`src/rtl/risc8_pkg.sv`:
```
// Shared risc8 definitions: register-file geometry, transfer modes and the
// state encoding of the register transfer engine.
package risc8_pkg;

  localparam int NREGS  = 32;
  localparam int ADDR_W = 6;

  localparam logic MODE_DUMP = 1'b0;
  localparam logic MODE_LOAD = 1'b1;

  typedef enum logic [2:0] {
    ST_IDLE     = 3'd0,
    ST_RD_ISSUE = 3'd1,
    ST_RD_CAPT  = 3'd2,
    ST_TX       = 3'd3,
    ST_RX       = 3'd4,
    ST_WR       = 3'd5,
    ST_FIN      = 3'd6
  } state_t;

endpackage

```
`src/rtl/risc8_reg_xfer.sv`:
```
// Debug/context engine: dumps a block of byte registers onto a valid/ready
// stream, or loads a valid/ready byte stream into consecutive registers.
module risc8_reg_xfer #(
  parameter int NREGS  = risc8_pkg::NREGS,
  parameter int ADDR_W = risc8_pkg::ADDR_W
) (
  input  logic                     clk,
  input  logic                     reset,
  input  logic                     start,
  input  logic                     mode,
  input  logic [$clog2(NREGS)-1:0] base,
  input  logic [$clog2(NREGS):0]   count,
  input  logic                     abort,
  output logic                     busy,
  output logic                     done,
  output logic [ADDR_W-1:0]        rf_a,
  input  logic [15:0]              rf_Ra,
  output logic                     rf_write,
  output logic                     rf_write_word,
  output logic [ADDR_W-1:0]        rf_d,
  output logic [15:0]              rf_Rd,
  output logic [7:0]               tx_data,
  output logic                     tx_valid,
  input  logic                     tx_ready,
  input  logic [7:0]               rx_data,
  input  logic                     rx_valid,
  output logic                     rx_ready
);
  import risc8_pkg::*;

  localparam int IDX_W = $clog2(NREGS);

  state_t             state_reg, state_next;
  logic [IDX_W-1:0]   idx_reg, idx_next;
  logic [IDX_W:0]     rem_reg, rem_next, rem_init;
  logic               busy_reg, busy_next;
  logic               done_reg, done_next;
  logic               rf_write_reg, rf_write_next;
  logic               tx_valid_reg, tx_valid_next;
  logic               rx_ready_reg, rx_ready_next;
  logic [15:0]        rf_Rd_reg, rf_Rd_next;
  logic [7:0]         tx_data_reg, tx_data_next;
  logic [ADDR_W-1:0]  rf_addr_reg;
  logic               last_beat;
  logic               rf_ra_hi_unused;

  // Only the low byte of the read port carries register data.
  assign rf_ra_hi_unused = ^rf_Ra[15:8];

  assign rem_init  = (count > (IDX_W+1)'(NREGS)) ? (IDX_W+1)'(NREGS) : count;
  assign last_beat = (rem_reg == (IDX_W+1)'(1));

  always_comb begin
    state_next    = state_reg;
    idx_next      = idx_reg;
    rem_next      = rem_reg;
    busy_next     = busy_reg;
    done_next     = 1'b0;
    rf_write_next = 1'b0;
    rf_Rd_next    = rf_Rd_reg;
    tx_data_next  = tx_data_reg;
    tx_valid_next = tx_valid_reg;
    rx_ready_next = rx_ready_reg;

    if (state_reg != ST_IDLE && abort) begin
      state_next    = ST_IDLE;
      busy_next     = 1'b0;
      tx_valid_next = 1'b0;
      rx_ready_next = 1'b0;
    end else begin
      case (state_reg)
        ST_IDLE: begin
          if (start && !abort) begin
            idx_next = base;
            rem_next = rem_init;
            if (rem_init == '0) begin
              state_next = ST_FIN;
              done_next  = 1'b1;
            end else begin
              busy_next = 1'b1;
              if (mode == MODE_LOAD) begin
                state_next    = ST_RX;
                rx_ready_next = 1'b1;
              end else begin
                state_next = ST_RD_ISSUE;
              end
            end
          end
        end
        // rf_a already holds idx here; the regfile registers it on this edge.
        ST_RD_ISSUE: state_next = ST_RD_CAPT;
        ST_RD_CAPT: begin
          tx_data_next  = rf_Ra[7:0];
          tx_valid_next = 1'b1;
          state_next    = ST_TX;
        end
        ST_TX: begin
          if (tx_ready) begin
            tx_valid_next = 1'b0;
            idx_next      = idx_reg + 1'b1;
            rem_next      = rem_reg - 1'b1;
            if (last_beat) begin
              state_next = ST_FIN;
              done_next  = 1'b1;
              busy_next  = 1'b0;
            end else begin
              state_next = ST_RD_ISSUE;
            end
          end
        end
        ST_RX: begin
          if (rx_valid) begin
            rx_ready_next = 1'b0;
            rf_Rd_next    = {8'h00, rx_data};
            rf_write_next = 1'b1;
            state_next    = ST_WR;
          end
        end
        ST_WR: begin
          idx_next = idx_reg + 1'b1;
          rem_next = rem_reg - 1'b1;
          if (last_beat) begin
            state_next = ST_FIN;
            done_next  = 1'b1;
            busy_next  = 1'b0;
          end else begin
            state_next    = ST_RX;
            rx_ready_next = 1'b1;
          end
        end
        ST_FIN:  state_next = ST_IDLE;
        default: state_next = ST_IDLE;
      endcase
    end
  end

  always_ff @(posedge clk) begin
    if (!reset) begin
      state_reg    <= ST_IDLE;
      idx_reg      <= '0;
      rem_reg      <= '0;
      busy_reg     <= 1'b0;
      done_reg     <= 1'b0;
      rf_write_reg <= 1'b0;
      rf_Rd_reg    <= '0;
      tx_data_reg  <= '0;
      tx_valid_reg <= 1'b0;
      rx_ready_reg <= 1'b0;
      rf_addr_reg  <= '0;
    end else begin
      state_reg    <= state_next;
      idx_reg      <= idx_next;
      rem_reg      <= rem_next;
      busy_reg     <= busy_next;
      done_reg     <= done_next;
      rf_write_reg <= rf_write_next;
      rf_Rd_reg    <= rf_Rd_next;
      tx_data_reg  <= tx_data_next;
      tx_valid_reg <= tx_valid_next;
      rx_ready_reg <= rx_ready_next;
      // Read and write address both follow the index one edge ahead of use.
      rf_addr_reg  <= ADDR_W'(idx_next);
    end
  end

  assign busy          = busy_reg;
  assign done          = done_reg;
  assign rf_a          = rf_addr_reg;
  assign rf_d          = rf_addr_reg;
  assign rf_write      = rf_write_reg;
  assign rf_write_word = 1'b0;
  assign rf_Rd         = rf_Rd_reg;
  assign tx_data       = tx_data_reg;
  assign tx_valid      = tx_valid_reg;
  assign rx_ready      = rx_ready_reg;

endmodule

```
`config.mk`:
```
export PLATFORM = asap7
export DESIGN_NAME = risc8_reg_xfer
export DESIGN_NICKNAME = d
export VERILOG_FILES = /design/src/rtl/risc8_pkg.sv /design/src/rtl/risc8_reg_xfer.sv
export SDC_FILE = /design/constraint.sdc
export NUM_CORES = 1
export LEC_CHECK = 0
export ABC_AREA = 1
export BUFFER_PORTS_ARGS = -buffer_cell BUFx2_ASAP7_75t_R
export CAP_MARGIN = 30
export CORE_MARGIN = 3
export CORE_UTILIZATION = 47
export CORNER = TC
export CTS_CLUSTER_SIZE = 25
export DETAILED_ROUTE_END_ITERATION = 12
export GPL_ROUTABILITY_DRIVEN = 0
export HOLD_SLACK_MARGIN = 2.0
export PLACE_DENSITY = 0.74
export RECOVER_POWER = 25
export SLEW_MARGIN = 30
export SYNTH_ARGS = -nofsm -noshare
export SYNTH_HDL_FRONTEND = slang
export SYNTH_SLANG_ARGS = --single-unit
```
`constraint.sdc`:
```
# times in ps, capacitances in fF
create_clock -name clk -period 225 [get_ports clk]
set_input_delay 0 -clock clk [delete_from_list [all_inputs] [get_ports clk]]
set_output_delay 0 -clock clk [all_outputs]
set_load 0.5 [all_outputs]
```
==> results.md, run 1 <==
- The flow ran to the end, but the final reports show violations.
- The checks that failed: negative setup slack.
- The sequential cell area fraction in the yosys report is 0.301.
- Summing all non-filler instances in the final layout gives an area of just under 50 sq um.
- The count of pins over their slew limit is 0.
- Synthesis handed over a netlist of ~280 instances.
- The highest attainable clock frequency is 4.03 GHz.
- The max-cap check violation count is 0.
- The area fraction in compound gates after synthesis is 0.259.
- The count of boundary I/O pins is 84.
- After detailed routing, the total wire length is 947 um.
- The first global-routing pass estimated about 1400 um of wire.
- The least setup slack across all paths after layout is -23.0 ps.
- The area fraction in and, or, nand and nor cells after synthesis is 0.285.
- The clock net in this run drives a total of 35 sinks.
- Setup violations remaining at the end of the flow were counted as 31.
- The vias per cell is 5.64.
- The region available for standard cell placement spans a little under 70 sq um.
- In this run the tightest slew margin relative to its limit is 0.766.
- The path type of the worst min-delay path is in2reg.
- Cell internal power was estimated by the tool at about 650 uW.
- TritonCTS created 5 clock buffers.
- The xor/xnor cell area share of the yosys netlist is 0.0236.
- The total number of placement rows is 30.
- The aggregate global-route resource usage is 0.0540.
- The worst slack at placement is -20.5 ps.
- The pre-antenna-repair detailed-routing pass consisted of 4 iterations.
- Yosys attributes the largest share of cell area to DFFHQNx1, NAND2x1, AOI21x1.
- The endpoint of the worst setup timing path is rem_reg[3].
- The vias after detailed routing is between 2000 and 3000.
- The startpoint identified for the worst register-to-register timing path is state_reg[2].
- The placed instance area is ~42 sq um.
- The post-layout net count is between 400 and 500.
- After detailed routing, the average wire length per cell comes to approximately 1.9 um.
- The synthesis warning total is 1.
- The area growth from synthesis to layout is 46.3%.
- The HPWL after detailed placement is 688 um.
- The transition time at the pin with the least slew margin is roughly 75 ps.
- TritonCTS built the clock tree.
- The pin count of the biggest net entering global routing is 17.
- The critical-path maximum fanout is 6.
- The flip-flop and latch count after synthesis is 35.
- The cell area after synthesis is around 34 sq um.
- The number of global-route vias before repair is between 2000 and 3000.
- The height of the chip is about 14 um.
- The worst-skew pair later-pin latency is 53 ps.
- The overall die width is around 14 um.
- The number of buffers added on ports is 64.
- The clock tree root buffer cell is BUFx2.
- The fraction of post-synthesis cell area in the top cell type by area is 0.301.
- The global route total overflow is 0.
- Leaving out fill and tap cells, the most frequent cells in the layout are BUFx2, NAND2x1, INVx1, BUFx3, DFFHQNx1.
- The synthesized netlist contains 29 unique library cells.
- The maximum ir drop on the vdd rail is approximately 0.0065 V.
- Setup repair after global routing could not meet its margin everywhere.
- The switching share of total power is 0.410.
- STA classifies the critical path startpoint as a flip-flop.
- The antenna diode instance count is 0.
- Across all register-to-register paths, the minimum setup slack is -23 ps.
- The library cell used most frequently in the layout, excluding fill and tap cells, is BUFx2.
- The adder and majority gate portion of the synthesized area is 0.
- The post-route clock period utilization is 1.10.
- After routing, the total negative slack on setup checks comes to -517 ps.
- The worst register-to-register path ends at rem_reg[3].
- The proportion of power drawn by combinational gates is 0.613.
- On the final layout, the worst clock skew is approximately 4.2 ps.
- The minimum period implied by the final worst setup slack is ~250 ps.
- Of the total power, registers draw 0.265.
- After detailed routing, the number of remaining DRC violations is 0.
- The setup path with the least slack is of type reg2reg.
- In this run the power density over the cells is around 22000 mW/mm^2.
- The number of DRC violations after detailed-routing iteration 0 is 42.
- STA puts the critical path data arrival time at approximately 290 ps.
- The fraction of layout instances using a drive strength above 1 is 0.514.
- In this run the worst setup path begins at state_reg[2].
- The worst setup path is captured at a flip-flop.
- The clock-pin slew of the registers on the worst-case setup and hold paths is roughly 36 ps.
- By area, the combinational part of the netlist is dominated by simple AND/OR/NAND/NOR gates.
- The part of the total power dissipated in the clock network is 0.122.
- The worst endpoint required time is ~260 ps.
- In this run the static leakage power is 48.2 nW.
- The total die area is between 200 and 250 sq um.
- Measured in cells, the most critical reg-to-reg path has a length of 7.
- The initial core utilization is 0.497.
- In this run the number of H-tree levels came out at 2.
- The worst-case clock buffer depth is 2.
- The detail route stage leaves a number of antenna-violating nets equal to 0.
- The final number of hold-violating endpoints is 0.
- For this design the total switching power over the nets is about 450 uW.
- The mean post-synth cell area is between 0.1 and 0.15 sq um.
- The cell type with the largest total area after synthesis is DFFHQNx1.
-- what timing repair did --
item / CTS / global route
endpoints found under the setup margin: 29 / 35
cloned: 3 / 1
gates resized for setup: 7 / 8
setup buffers: 10 / 4
hold buffers: 62 / 0
hold endpoints to repair: 31 / 0
pin swaps: 19 / 13
-- worst min-delay path by stage --
| stage | from | depth (start not counted) | end | slack (ps) |
|---|---|---|---|---|
| CTS | count[4] | 7 | rem_reg[4] | 4 |
| global placement | rx_valid | 2 | rf_write | 22 |
| floorplan | rx_valid | 1 | rf_write | 3 |
| finish | count[3] | 6 | rem_reg[3] | 6 |
| global route | rf_Ra[4] | 4 | tx_data[4] | 3 |
| detailed placement | rx_valid | 2 | rf_write | 22 |
-- critical path: stages (launching register included) --
cell and delay [ps]:
DFFHQNx1 73, BUFx6f 31, NOR3x1 26, NOR2x2 18, AOI21x1 23, BUFx3 27, AO21x1 21, AOI21x1 12
-- per-stage QoR --
step                      instances  hold WS [ps]  total power, mW   util
after floorplan                 294          2.57            0.723      -
after global placement          426          21.7            0.864  0.612
after detailed placement        426          21.9            0.868  0.612
after CTS                       507          4.27             1.07  0.715
after global routing            511          2.85             1.14  0.727
final                           511          6.41             1.10  0.727
-- layout make-up --
cell class	instances	area, sq um
Clock buffer	6	0.802
Fill cell	360	18.6
Timing Repair Buffer	174	13.9
Inverter	46	2.17
Sequential cell	35	10.2
Clock inverter	1	0.0729
Tie cell	11	0.481
Tap cell	60	1.75
Multi-Input combinational cell	178	20.2
-- routing by layer --
metal / wire [um] / global-route usage / up-vias
M5: 72 / 0.0262 / 0
M3: 470 / 0.111 / 150
M4: 111 / 0.0333 / 55
M1: - / - / 1206
M2: 292 / 0.0931 / 1472
M7: 0 / 0 / -
M6: 0 / 0 / 0
-- power groups by stage --
stage,Clock (mW),Sequential (mW),Combinational [mW]
after floorplan,0,0.296,0.427
after global placement,0,0.300,0.564
final,0.135,0.292,0.675
after detailed placement,0,0.300,0.568
after global routing,0.141,0.294,0.706
after CTS,0.136,0.290,0.642
-- Yosys cell counts --
cell type / number
AOI22x1: 2
INVx4: 1
AOI21x1: 30
BUFx4f: 2
INVx3: 1
OA21x2: 7
NAND3x2: 1
NOR2x1: 16
INVx1: 42
NOR3x1: 1
NAND2x2: 4
XNOR2x2: 1
NAND3x1: 9
NOR2x2: 3
AND2x2: 6
OA211x2: 8
OAI21x1: 23
BUFx2: 18
BUFx3: 2
AO21x1: 5
DFFHQNx1: 35
OR3x1: 3
XOR2x2: 4
AND3x1: 7
NAND2x1: 45
BUFx6f: 4
TIELOx1: 1
AO31x2: 1
INVx2: 2
-- cell families (layout without fill, tap and decap cells) --
kind of cell,Yosys count,in the layout
xor+xnor,5,5
simple gates,95,97
flops,35,35
compound gates,76,76
other cells,1,11
buf+inv,72,227
Note: power is estimated with default switching activity, not from simulation.
==> inputs of run 2 (changes only) <==
- CORE_UTILIZATION: 47 -> 35
- CTS_CLUSTER_SIZE: 25 -> unset
- PLACE_DENSITY: 0.74 -> unset
==> results.md, run 2 (same netlist as run 1, synthesis figures left out) <==
- The synthesis-to-layout area growth is 46.0%.
- The maximum ir drop on the vdd rail came to 0.00662 V (+1.4%).
- The power density over the cells was 21800 mW/mm^2 (-1.9%).
- The leakage dissipation is 47.7 nW (-1.1%).
- The final non-filler cell total came to 515 (+0.78%).
- The pin count of the biggest net entering global routing is 17 (unchanged).
- The max-cap check violation count was 0 (unchanged).
- The worst-case clock buffer depth is 2 (unchanged).
- The core area came to 92.4 sq um (+35%).
- The final number of hold-violating endpoints is 0 (unchanged).
- The critical path is of the reg2reg type.
- The wire length on M3 is 407 um (-13%).
- The maximum clock skew at final layout is 4.90 ps (+0.680 ps).
- The kind of start point of the critical path is a flip-flop.
- The aggregate global-route resource usage is 0.0437 (-0.0104).
- The fraction of layout instances using a drive strength above 1 is 0.508 (-0.00655).
- The checks that failed: negative setup slack.
- The M2 wire length was 321 um (+9.9%).
- The least setup slack across all paths after layout is -26.0 ps (-3.01 ps).
- The count of filler cells inserted in the layout was 495 (+38%).
- The number of global-route vias before repair came to 2868 (-1.8%).
- The critical path goes through BUFx3, NAND3x2, AND2x2, NOR2x1, BUFx3, OAI21x1, AOI21x1.
- The final routed wirelength across all metal layers is 903 um (-4.6%).
- The worst endpoint required time is 264 ps (about the same).
- The setup-violating endpoint count in the final report is 33 (+6.5%).
- The wire length per cell was 1.75 um (-5.4%).
- The path type of the worst min-delay path is in2reg.
- The level count of the clock H-tree is 2 (unchanged).
- The clock-pin slew of the registers on the worst-case setup and hold paths is 33 ps (-2 ps).
- The total die area is 251 sq um (+19%).
- The count of boundary I/O pins came to 84 (unchanged).
- The number of DRC violations after detailed-routing iteration 0 is 47 (+12%).
- The post-route clock period utilization is 1.12 (+0.0134).
- In the layout the commonest cells are BUFx2, NAND2x1, INVx1, DFFHQNx1, BUFx3.
- The number of buffers added on ports is 64 (unchanged).
- The worst-skew pair later-pin latency was 53 ps (about the same).
- The relative max-transition margin is 0.765 (-0.000904).
- The flow ran to the end, but the final reports show violations.
- Setup repair after global routing could not meet its margin everywhere.
- The HPWL after detailed placement is 712 um (+3.6%).
- The library cell used most frequently in the layout, excluding fill and tap cells, is BUFx2.
- The maximum single-stage delay on the critical path is 68 ps (-6 ps).
- The height of the chip is 15.8 um (+9.3%).
- The highest attainable clock frequency was 3.98 GHz (-1.2%).
- The transition time at the pin with the least slew margin came to 75.1 ps (+0.289 ps).
- The data arrival at the endpoint of the critical path is 290 ps (+4 ps).
- The minimum period implied by the final worst setup slack is 251 ps (+3.01 ps).
- The clock tree root buffer cell is BUFx2.
- The TritonCTS buffer count is 5 (unchanged).
- The initial core utilization came to 0.367 (-0.130).
- The antenna diode instance count is 0 (unchanged).
- STA classifies the critical path endpoint as a flip-flop.
- TritonCTS built the clock tree.
- By instance count, the cell type seen most on the critical path is BUFx3.
- The final core area utilization was 0.536 (-0.191).
- The post-layout net count is 488 (-1.0%).
- The critical-path maximum fanout is 6 (unchanged).
- The remaining number of nets flagged by the antenna check after routing is 0 (unchanged).
- The total number of placement rows is 35 (+17%).
- The slowest stage of the critical path is the DFFHQNx1 cell.
- The number of cells after detailed placement is 439 (+3.1%).
- The CTS sink count came to 35 (unchanged).
- The vias per cell is 5.51 (-2.4%).
- The overall die width is 15.8 um (+9.3%).
- The vias after detailed routing is 2836 (-1.6%).
- The detailed-route DRC error count was 0 (unchanged).
- The global-route wire length before repair is 1380 um (-4.2%).
- The M4 wirelength from detailed routing is 97 um (-13%).
- The count of pins over their slew limit was 0 (unchanged).
- The number of iterations in the first detailed-routing pass is 2 (-2).
- The global route total overflow was 0 (unchanged).
==> run 2: changes by cell type in the layout (fill, tap and decap cells not counted), sizes merged <==
| cell | delta |
|---|---|
| BUF | -5 |
| INV | -1 |
| NAND2 | +1 |
| NOR2 | -1 |
==> run 2: cell type report <==
class                      instances  area, sq um  area share
clock buffer                       6        0.802      0.0162
inverter                          46         2.19      0.0442
multi-input combinational        178         20.3       0.411
sequential                        35         10.2       0.206
tap                               70         2.04      0.0412
tie                               11        0.481     0.00971
timing repair buffer             169         13.5       0.272
==> run 2: stage by stage <==
stage	hold WS (ps)	cell area [sq um]	worst slack [ps]	setup TNS (ps)	total power [mW]
after CTS	3.57	48.7	-23.9	-476	1.05
final	5.82	49.5	-26.0	-487	1.08
after global routing	3.85	49.5	-35.6	-824	1.12
after detailed placement	21.7	42.4	-25.9	-479	0.873
after floorplan	2.57	34.6	-24.1	-329	0.723
after global placement	21.8	42.4	-20.3	-397	0.870
==> run 2: worst max-delay path, delay by kind of cell, from the launching register on <==
kind,cells,cell delay (ps)
buf+inv,2,60
simple gates,3,82
flops,1,68
compound gates,2,25
==> run 2: routing by layer <==
layer / up-vias / share of wire / global-route usage
M2: 1463 / 0.36 / 0.0821
M1: 1195 / - / -
M6: 0 / 0 / 0
M7: - / 0 / 0
M5: 0 / 0.084 / 0.0240
M4: 47 / 0.11 / 0.0262
M3: 131 / 0.45 / 0.0824
==> run 2: report_power, final <==
group          total [mW]  internal [mW]  switching (mW)
logic               0.659          0.314           0.346
registers           0.291          0.259          0.0320
clock network       0.128         0.0668          0.0614
total                1.08          0.640           0.439
==> run 2: what timing repair did <==
item                                   4_1_cts  5_1_grt
gates cloned                                 0        2
resized for setup                           13        7
pin swaps                                    8       15
endpoints found under the hold margin       31        0
setup endpoints to repair                   34       35
hold buffers                                62        0
setup buffers                                3        3
==> run 2: final timing paths <==
kind / startpoint / endpoint / slack (ps) / depth (start not counted)
setup / recovery: state_reg[0] / rx_ready / -26 / 7
hold / removal: count[4] / rem_reg[4] / 6 / 7
setup reg to reg: state_reg[0] / rx_ready / -26 / 7
hold reg to reg: rf_Rd[3] / rf_Rd[3] / 52 / 1
